## src/rtl/adc_pkg.sv

```systemverilog
// Shared types and constants for the LTC2308-style ADC responder.
package adc_pkg;

  localparam int CFG_W = 6;
  localparam int RES_W = 12;

  // Bit positions inside the 6-bit config word {S/D,O/S,S1,S0,UNI,SLP}
  localparam int CFG_SD  = 5;
  localparam int CFG_OS  = 4;
  localparam int CFG_S1  = 3;
  localparam int CFG_S0  = 2;
  localparam int CFG_UNI = 1;
  localparam int CFG_SLP = 0;

  typedef enum logic [1:0] {
    IDLE    = 2'd0,
    SHIFT   = 2'd1,
    CONVERT = 2'd2
  } state_t;

  function automatic logic [2:0] cfg_channel(input logic [CFG_W-1:0] cfg);
    return {cfg[CFG_S1], cfg[CFG_S0], cfg[CFG_OS]};
  endfunction

endpackage

```

## src/rtl/adc_sync_edge.sv

```systemverilog
// Two-flop synchronizer for an asynchronous level plus rise/fall strobes
// taken from the second and third stages.
module adc_sync_edge #(
  parameter logic RST_VAL = 1'b0
) (
  input  logic clk,
  input  logic reset,
  input  logic async_in,
  output logic rise,
  output logic fall
);

  logic sync_p0, sync_p1, sync_p2;

  always_ff @(posedge clk or posedge reset) begin
    if (reset) begin
      sync_p0 <= RST_VAL;
      sync_p1 <= RST_VAL;
      sync_p2 <= RST_VAL;
    end else begin
      sync_p0 <= async_in;
      sync_p1 <= sync_p0;
      sync_p2 <= sync_p1;
    end
  end

  assign rise = sync_p1 & ~sync_p2;
  assign fall = ~sync_p1 & sync_p2;

endmodule

```

## src/rtl/adc_ltc2308_responder.sv

```systemverilog
// Device end of the 4-wire ADC link: emulates an 8-channel 12-bit converter whose
// frames return the conversion selected by the previous frame's config word.
module adc_ltc2308_responder
  import adc_pkg::*;
#(
  parameter int CONV_CYCLES = 80,
  parameter int DATA_W      = 12
) (
  input  logic              clk,
  input  logic              reset,
  input  logic              adc_sclk,
  input  logic              adc_cs_n,
  input  logic              adc_din,
  output logic              adc_dout,
  input  logic              ch_wr_en,
  input  logic [2:0]        ch_wr_addr,
  input  logic [DATA_W-1:0] ch_wr_data,
  output logic              cfg_valid,
  output logic [CFG_W-1:0]  cfg_word,
  output logic              busy,
  output logic              frame_err,
  input  logic              err_clr
);

  if (DATA_W != RES_W) begin : g_bad_data_w
    $error("adc_ltc2308_responder: DATA_W must be 12");
  end
  if (CONV_CYCLES < 1 || CONV_CYCLES > 255) begin : g_bad_conv_cycles
    $error("adc_ltc2308_responder: CONV_CYCLES must be in 1..255");
  end

  localparam logic [7:0] CONV_LOAD = 8'(CONV_CYCLES - 1);

  // Bipolar channels report offset-binary samples as two's complement.
  function automatic logic [DATA_W-1:0] to_result(input logic [DATA_W-1:0] v,
                                                  input logic uni);
    return uni ? v : (v ^ {1'b1, {(DATA_W-1){1'b0}}});
  endfunction

  logic sclk_rise, sclk_fall, cs_rise, cs_fall;
  logic din_p0, din_p1;

  adc_sync_edge #(.RST_VAL(1'b0)) u_sync_sclk (
    .clk      (clk),
    .reset    (reset),
    .async_in (adc_sclk),
    .rise     (sclk_rise),
    .fall     (sclk_fall)
  );

  adc_sync_edge #(.RST_VAL(1'b1)) u_sync_cs (
    .clk      (clk),
    .reset    (reset),
    .async_in (adc_cs_n),
    .rise     (cs_rise),
    .fall     (cs_fall)
  );

  // din sits at the same sync depth as the sclk stage used for edge detect
  always_ff @(posedge clk or posedge reset) begin
    if (reset) begin
      din_p0 <= 1'b0;
      din_p1 <= 1'b0;
    end else begin
      din_p0 <= adc_din;
      din_p1 <= din_p0;
    end
  end

  logic [DATA_W-1:0] bank [8];

  always_ff @(posedge clk or posedge reset) begin
    if (reset) begin
      for (int i = 0; i < 8; i++) bank[i] <= '0;
    end else if (ch_wr_en) begin
      bank[ch_wr_addr] <= ch_wr_data;
    end
  end

  logic [2:0]        conv_ch;
  logic [DATA_W-1:0] conv_v;

  // A write landing on the captured channel in the capture cycle wins.
  assign conv_ch = cfg_channel(cfg_word);
  assign conv_v  = (ch_wr_en && ch_wr_addr == conv_ch) ? ch_wr_data : bank[conv_ch];

  state_t            state;
  logic [3:0]        bit_cnt;
  logic [CFG_W-1:0]  cfg_sr;
  logic [DATA_W-1:0] tx_sr;
  logic [DATA_W-1:0] result;
  logic [7:0]        cnt;

  always_ff @(posedge clk or posedge reset) begin
    if (reset) begin
      state     <= IDLE;
      bit_cnt   <= '0;
      cfg_sr    <= '0;
      tx_sr     <= '0;
      result    <= '0;
      cnt       <= '0;
      adc_dout  <= 1'b0;
      cfg_valid <= 1'b0;
      cfg_word  <= '0;
      busy      <= 1'b0;
      frame_err <= 1'b0;
    end else begin
      cfg_valid <= 1'b0;

      if (state == CONVERT && cs_fall) frame_err <= 1'b1;
      else if (err_clr)                frame_err <= 1'b0;

      case (state)
        IDLE: begin
          if (cs_fall) begin
            state    <= SHIFT;
            bit_cnt  <= '0;
            cfg_sr   <= '0;
            tx_sr    <= result;
            adc_dout <= result[DATA_W-1];
          end else begin
            adc_dout <= 1'b0;
          end
        end

        SHIFT: begin
          if (cs_rise) begin
            adc_dout <= 1'b0;
            if (bit_cnt >= 4'd6) begin
              cfg_word  <= cfg_sr;
              cfg_valid <= 1'b1;
              cnt       <= CONV_LOAD;
              busy      <= 1'b1;
              state     <= CONVERT;
            end else begin
              state <= IDLE;
            end
          end else begin
            if (sclk_rise) begin
              if (bit_cnt < 4'd6) cfg_sr <= {cfg_sr[CFG_W-2:0], din_p1};
              if (bit_cnt != 4'd15) bit_cnt <= bit_cnt + 4'd1;
            end
            // Zero fill makes the line go quiet once all 12 bits are out
            if (sclk_fall) begin
              tx_sr    <= {tx_sr[DATA_W-2:0], 1'b0};
              adc_dout <= tx_sr[DATA_W-2];
            end
          end
        end

        CONVERT: begin
          adc_dout <= 1'b0;
          if (cnt == 8'd0) begin
            result <= to_result(conv_v, cfg_word[CFG_UNI]);
            busy   <= 1'b0;
            state  <= IDLE;
          end else begin
            cnt <= cnt - 8'd1;
          end
        end

        default: begin
          state    <= IDLE;
          busy     <= 1'b0;
          adc_dout <= 1'b0;
        end
      endcase
    end
  end

endmodule

```

## config.mk

```make
export PLATFORM = asap7
export DESIGN_NAME = adc_ltc2308_responder
export DESIGN_NICKNAME = d
export VERILOG_FILES = /design/src/rtl/adc_pkg.sv /design/src/rtl/adc_sync_edge.sv /design/src/rtl/adc_ltc2308_responder.sv
export SDC_FILE = /design/constraint.sdc
export NUM_CORES = 1
export LEC_CHECK = 0
export ABC_AREA = 1
export BUFFER_PORTS_ARGS = -buffer_cell BUFx2_ASAP7_75t_R
export CAP_MARGIN = 25
export CORE_AREA = 1 1 18.6 18.8
export CORNER = BC
export CTS_CLUSTER_DIAMETER = 8
export DETAILED_ROUTE_END_ITERATION = 6
export DIE_AREA = 0 0 19.6 19.8
export MAX_ROUTING_LAYER = M5
export PLACE_DENSITY = 0.58
export SYNTH_ARGS = -nofsm -noshare
export SYNTH_HDL_FRONTEND = slang
export SYNTH_SLANG_ARGS = --single-unit
```

## constraint.sdc

```tcl
# times in ps, capacitances in fF
create_clock -name clk -period 1330 [get_ports clk]
set_clock_uncertainty 5 [all_clocks]
set_input_delay 133 -clock clk [delete_from_list [all_inputs] [get_ports clk]]
set_output_delay 133 -clock clk [all_outputs]
set_load 3 [all_outputs]
```

==> summary.md, run 1 <==
| Metric | Value |
|---|---|
| Root buf cell | `BUFx4` |
| Clock network fraction of total power | `0.304` |
| WL final | `2240 µm` |
| Slew Limit Fails | `0` |
| Psw | `168 µW` |
| WP data arrival | `279 ps` |
| DIE WIDTH | `19.6 µm` |
| Measured slew at the worst slew-check pin | `204 ps` |
| Seq/Total Area, Yosys | `0.487` |
| DRT iter0 DRCs | `133` |
| Total GRT Usage | `0.0969` |
| Worst reg2reg setup slack | `1001 ps` |
| Worst setup path category | `reg2out` |
| Setup violations, final | `0` |
| IO Pins | `32` |
| Worst EP required | `1192 ps` |
| Residual DRC count | `0` |
| Post-DRT Antenna Nets | `0` |
| Sw Share | `0.338` |
| TritonCTS Sinks | `157` |
| Area grow syn2layout | `11.5%` |
| Drt first pass iters | `4` |
| Cell with the largest stage delay on the worst path | `DFFASRHQNx1` |
| Tmin final | `417 ps` |
| CP endpoint kind | `output pin` |
| Post-synthesis cell area | `122 µm²` |
| Worst path top cell family by delay | `flip-flops` |
| Ys Warns | `1` |
| Largest net degree at the start of global routing | `62` |
| Gr ovfl total | `0` |
| Initial Util | `0.396` |
| PostCTS Resize Cnt | `0` |
| Design Area, Final | `136 µm²` |
| Core area | `308 µm²` |
| Fmax | `2400 MHz` |
| Vias in the first global route | `6971` |
| Clk slew on worst S/H paths | `14 ps` |
| Clk Latency, worst-skew pair | `64 ps` |
| Peak supply drop | `1.04 mV` |
| Clock tree buffer depth | `2` |
| Worst-case reg-to-reg path depth | `6` |
| Netlist cell types | `31` |
| Die Footprint | `388 µm²` |
| Crit-path max FO | `23` |
| Hpwl dp | `1450 µm` |
| Leakage Power | `0.0648 µW` |
| Post-CTS Setup Bufs | `0` |
| Fin crit share | `0.314` |
| Hold depth | `1` |
| Max-Slew Margin vs Limit | `0.362` |
| Seq cells post-synth | `157` |
| Final hold violations | `0` |
| Synthesized instance count | `874` |
| Post-placement cell area | `132 µm²` |
| Max-cap violations | `0` |
| IO buf count | `31` |
| Vias | `7650` |
| Global-route wire length before repair | `3640 µm` |
| Power Dens Cells | `3660 nW/µm²` |
| Antenna cells | `0` |
| M3 WL | `1130 µm` |
| Share of cells above drive strength 1 | `0.179` |
| Hold crit path type | `reg2reg` |
| Outcome | `finished, final reports clean` |
| Sum Neg Setup Slack | `0 ps` |
| Worst Path Buf+Inv | `2` |
| Row count | `65` |
| Crit-path max cell delay | `121 ps` |
| Hold Buf Count CTS | `0` |
| Pint | `330 µW` |
| # nets final | `1056` |
| CTS H-Tree Depth | `4` |
| Crit start category | `register` |
| M2 Wirelength | `959 µm` |
| Post-synthesis area per instance | `0.140 µm²` |
| WL/cell | `1.90 µm` |
| Top Layer Used | `M5` |
| TritonCTS clock tree | `done` |
| Levels on crit path | `2` |
| Gate power share | `0.262` |
| Worst-path cell chain | `INVx1 > BUFx2` |
| Unrepaired setup endpoints after global routing | `false` |
| M4 WL post-DR | `109 µm` |
| Gp weighted congestion | `0.556` |
| CTS Buf Count | `17` |
| Most frequent cells in the layout | `DFFASRHQNx1, TIEHIx1, NOR2x1` |
| Seq pwr share | `0.434` |
| Die Y | `19.8 µm` |
| Via/cell ratio | `6.51` |
-- path summary, 6_finish.rpt --
path / to / from
worst min register to register: din_p1 / din_p0
worst max-delay path: cfg_word[3] / cfg_word[3]
worst max register to register: result[4] / cfg_word[3]
worst min-delay path: din_p1 / din_p0
min in group asynchronous: cfg_word[2] / reset
max in group asynchronous: bank[66] / reset
-- power by group through the flow --
stage	Clock, µW	Sequential [µW]	Combinational [µW]
floorplan	0	217	122
global placement	0	220	129
detailed placement	0	219	131
CTS	155	217	131
global route	161	218	138
finish	152	216	131
-- final cells by class --
cell class / instances / area (µm²)
inverter: 117 / 5.25
timing repair buffer: 36 / 2.93
sequential: 157 / 59.5
clock buffer: 18 / 3.44
clock inverter: 13 / 1.11
multi-input combinational: 548 / 53.3
fill: 1648 / 172
tap: 130 / 3.79
tie: 157 / 6.87
-- kinds of logic after synthesis --
group | share of synthesized area
simple gates | 0.177
compound gates | 0.255
flops | 0.487
xor+xnor | 0.00394
buf+inv | 0.0759
other cells | 0.000358
-- cell usage after synthesis --
cell type / instances / area share
DFFASRHQNx1: 157 / 0.49
INVx1: 114 / 0.041
TIEHIx1: 1 / 0.00036
INVx3: 1 / 0.00060
OA21x2: 92 / 0.077
AOI21x1: 46 / 0.044
AND3x1: 11 / 0.0079
AO32x1: 1 / 0.00096
AO22x1: 1 / 0.0011
INVx5: 1 / 0.00084
AND2x2: 11 / 0.0079
NOR2x2: 4 / 0.0048
BUFx2: 46 / 0.027
BUFx4f: 1 / 0.00096
OAI22x1: 12 / 0.014
NAND2x1: 81 / 0.058
BUFx6f: 1 / 0.0012
XOR2x2: 1 / 0.0013
NAND3x1: 1 / 0.0013
INVx2: 1 / 0.00048
BUFx12f: 1 / 0.0021
XNOR2x2: 2 / 0.0026
OR4x1: 1 / 0.00084
OR2x2: 1 / 0.00072
NOR2x1: 123 / 0.088
AND4x1: 1 / 0.00084
OAI21x1: 36 / 0.034
OR3x1: 1 / 0.00072
NAND2x2: 5 / 0.0060
BUFx3: 2 / 0.0014
AO21x1: 117 / 0.084
-- metrics by stage --
step	std cells	power, µW	worst slack [ps]	hold slack [ps]	util
after floorplan	1030	340	782	25.8	-
after global placement	1144	349	979	26.3	0.426
after detailed placement	1145	350	976	26.4	0.427
after CTS	1176	502	909	23.3	0.442
after global routing	1176	517	899	24.9	0.442
final	1176	499	913	23.2	0.442
-- sequential cells by signal, indices dropped and copies added, names as in the netlist --
name                 count
bank                    96
result                  12
tx_sr                   11
cnt                      8
cfg_sr                   6
cfg_word                 6
bit_cnt                  4
state                    2
adc_dout                 1
busy                     1
cfg_valid                1
din_p0                   1
din_p1                   1
frame_err                1
u_sync_cs.sync_p0        1
u_sync_cs.sync_p1        1
u_sync_cs.sync_p2        1
u_sync_sclk.sync_p0      1
u_sync_sclk.sync_p1      1
u_sync_sclk.sync_p2      1
-- routing by layer --
layer / track usage / vias to the layer above
M7: - / -
M6: - / 0
M5: 0.0166 / 0
M4: 0.0191 / 38
M3: 0.151 / 250
M2: 0.176 / 4399
M1: - / 2963
Power figures use the tool's default switching activity.
==> run 2: changes to the inputs <==
clock period = 410 ps   (was 1330 ps; I/O delays follow)
==> summary.md, run 2 (synthesis gave the netlist of run 1 again) <==
| Metric | Value |
|---|---|
| Final Util | `0.453` |
| Area grow syn2layout | `14.3%` |
| Worst-case reg-to-reg path depth | `9` |
| Power Dens Cells | `11900 nW/µm²` |
| Crit-path max FO | `22` |
| Multi-input logic area | `53.3 µm²` |
| Residual DRC count | `0` |
| M4 WL post-DR | `123 µm` |
| Final hold violations | `0` |
| IO buf count | `31` |
| Largest net degree at the start of global routing | `56` |
| Measured slew at the worst slew-check pin | `199 ps` |
| Via/cell ratio | `6.43` |
| Tmin final | `274 ps` |
| Max-Slew Margin vs Limit | `0.378` |
| Max reg flops | `96` |
| TritonCTS clock tree | `done` |
| HP Start | `ch_wr_data[4]` |
| Vias in the first global route | `7169` |
| Placed cell count | `1153` |
| FF+latch area | `59.5 µm²` |
| Crit-path max cell delay | `49 ps` |
| FF-to-FF End | `tx_sr[3]` |
| Row count | `65` |
| Share of cells above drive strength 1 | `0.209` |
| Die Footprint | `388 µm²` |
| Hold crit path type | `in2reg` |
| Top reg by flops | `bank` |
| Overall power | `1660 µW` |
| Slew Limit Fails | `0` |
| Worst reg2reg startpoint | `state[1]` |
| Post-DRT Antenna Nets | `0` |
| Clock tree buffer depth | `2` |
| Sum Neg Setup Slack | `0 ps` |
| TritonCTS Sinks | `157` |
| Clk slew on worst S/H paths | `15 ps` |
| WL final | `2340 µm` |
| Worst Hold End | `bank[88]` |
| Hpwl dp | `1530 µm` |
| Antenna cells | `0` |
| Peak supply drop | `3.65 mV` |
| Max-cap violations | `0` |
| DIE WIDTH | `19.6 µm` |
| M2 Wirelength | `1030 µm` |
| Worst path top cell family by delay | `buffers and inverters` |
| Top Registers | `bank (96), result (12), tx_sr (11)` |
| Worst EP required | `364 ps` |
| Hold depth | `3` |
| CTS H-Tree Depth | `4` |
| Worst setup path category | `reg2out` |
| Fmax | `3650 MHz` |
| Die Y | `19.8 µm` |
| Gr ovfl total | `0` |
| Clk Latency, worst-skew pair | `64 ps` |
| WP data arrival | `228 ps` |
| Global-route wire length before repair | `3790 µm` |
| Cell with the largest stage delay on the worst path | `DFFASRHQNx1` |
| Vias | `7820` |
| Unrepaired setup endpoints after global routing | `false` |
| # nets final | `1095` |
| Crit start category | `register` |
| CP endpoint kind | `output pin` |
| Outcome | `finished, final reports clean` |
| IO Pins | `32` |
| Root buf cell | `BUFx4` |
| CTS Buf Count | `17` |
| Worst-path cell chain | `BUFx3 > INVx1 > BUFx2` |
| Total GRT Usage | `0.101` |
| Worst reg2reg setup slack | `136 ps` |
| Finished Layout Cells | `1216` |
| WL/cell | `1.93 µm` |
| Gp weighted congestion | `0.558` |
| M3 WL | `1150 µm` |
| # fillers | `1642` |
| Worst Path Buf+Inv | `3` |
| Setup violations, final | `0` |
| Worst Setup SP | `cfg_word[3]` |
| Most frequent cells in the layout | `DFFASRHQNx1, TIEHIx1, NOR2x1` |
| Initial Util | `0.396` |
| DRT iter0 DRCs | `170` |
| Core area | `308 µm²` |
| Fin crit share | `0.668` |
| Post-CTS Setup Bufs | `0` |
| Leakage Power | `0.0674 µW` |
| Drt first pass iters | `3` |
run 2: changes by cell type in the layout (fill, tap and decap cells not counted), sizes merged:
cell and delta:
INV -2, BUF +42
run 2: what timing repair did:
action                     4_1_cts  5_1_grt
hold endpoints to repair        75        2
setup endpoints to repair        0        0
gates resized for setup          0        0
hold buffers                    29        2
run 2: how the worst max path moves through the flow:
stage | to | cells past startpoint
2_1_floorplan | u_sync_cs.sync_p0 | 1
3_3_place_gp | tx_sr[6] | 9
3_5_place_dp | tx_sr[3] | 9
4_1_cts | cfg_word[3] | 3
5_1_grt | tx_sr[3] | 9
6_report | cfg_word[3] | 3
run 2: metrics by stage:
| step | setup WS (ps) | hold WS (ps) | instance area [µm²] |
|---|---|---|---|
| 2_1_floorplan | 156 | 25.8 | 129 |
| 3_3_place_gp | 152 | 26.5 | 132 |
| 3_5_place_dp | 146 | 27.0 | 132 |
| 4_1_cts | 136 | 0.338 | 139 |
| 5_1_grt | 124 | 0.224 | 140 |
| 6_report | 136 | 4.43 | 140 |
run 2: final cells by class:
type / count / share of cell area
clock buffer: 21 / 0.0281
tie: 157 / 0.0492
tap: 130 / 0.0272
timing repair buffer: 75 / 0.0426
inverter: 117 / 0.0376
sequential: 157 / 0.426
multi-input combinational: 548 / 0.382
clock inverter: 11 / 0.00710
run 2: per-layer routing:
metal / share of wire / vias up / track usage
M2: 0.44 / 4472 / 0.191
M3: 0.49 / 263 / 0.152
M6: 0 / 0 / -
M7: 0 / - / -
M1: - / 3042 / -
M4: 0.053 / 43 / 0.0190
M5: 0.017 / 0 / 0.0174
run 2: power breakdown:
| part | total [µW] | leakage, µW | switching, µW | internal (µW) |
|---|---|---|---|---|
| clock network | 522 | 0.00442 | 241 | 280 |
| logic | 439 | 0.0448 | 230 | 209 |
| registers | 698 | 0.0182 | 81.3 | 617 |
run 2: worst register-to-register path, stage delays in order (launching register included):
cell	delay, ps
DFFASRHQNx1	55
INVx3	14
NOR2x2	19
INVx5	28
NOR2x2	21
OR2x2	22
NAND2x1	10
INVx1	49
NOR2x1	21
AO21x1	14
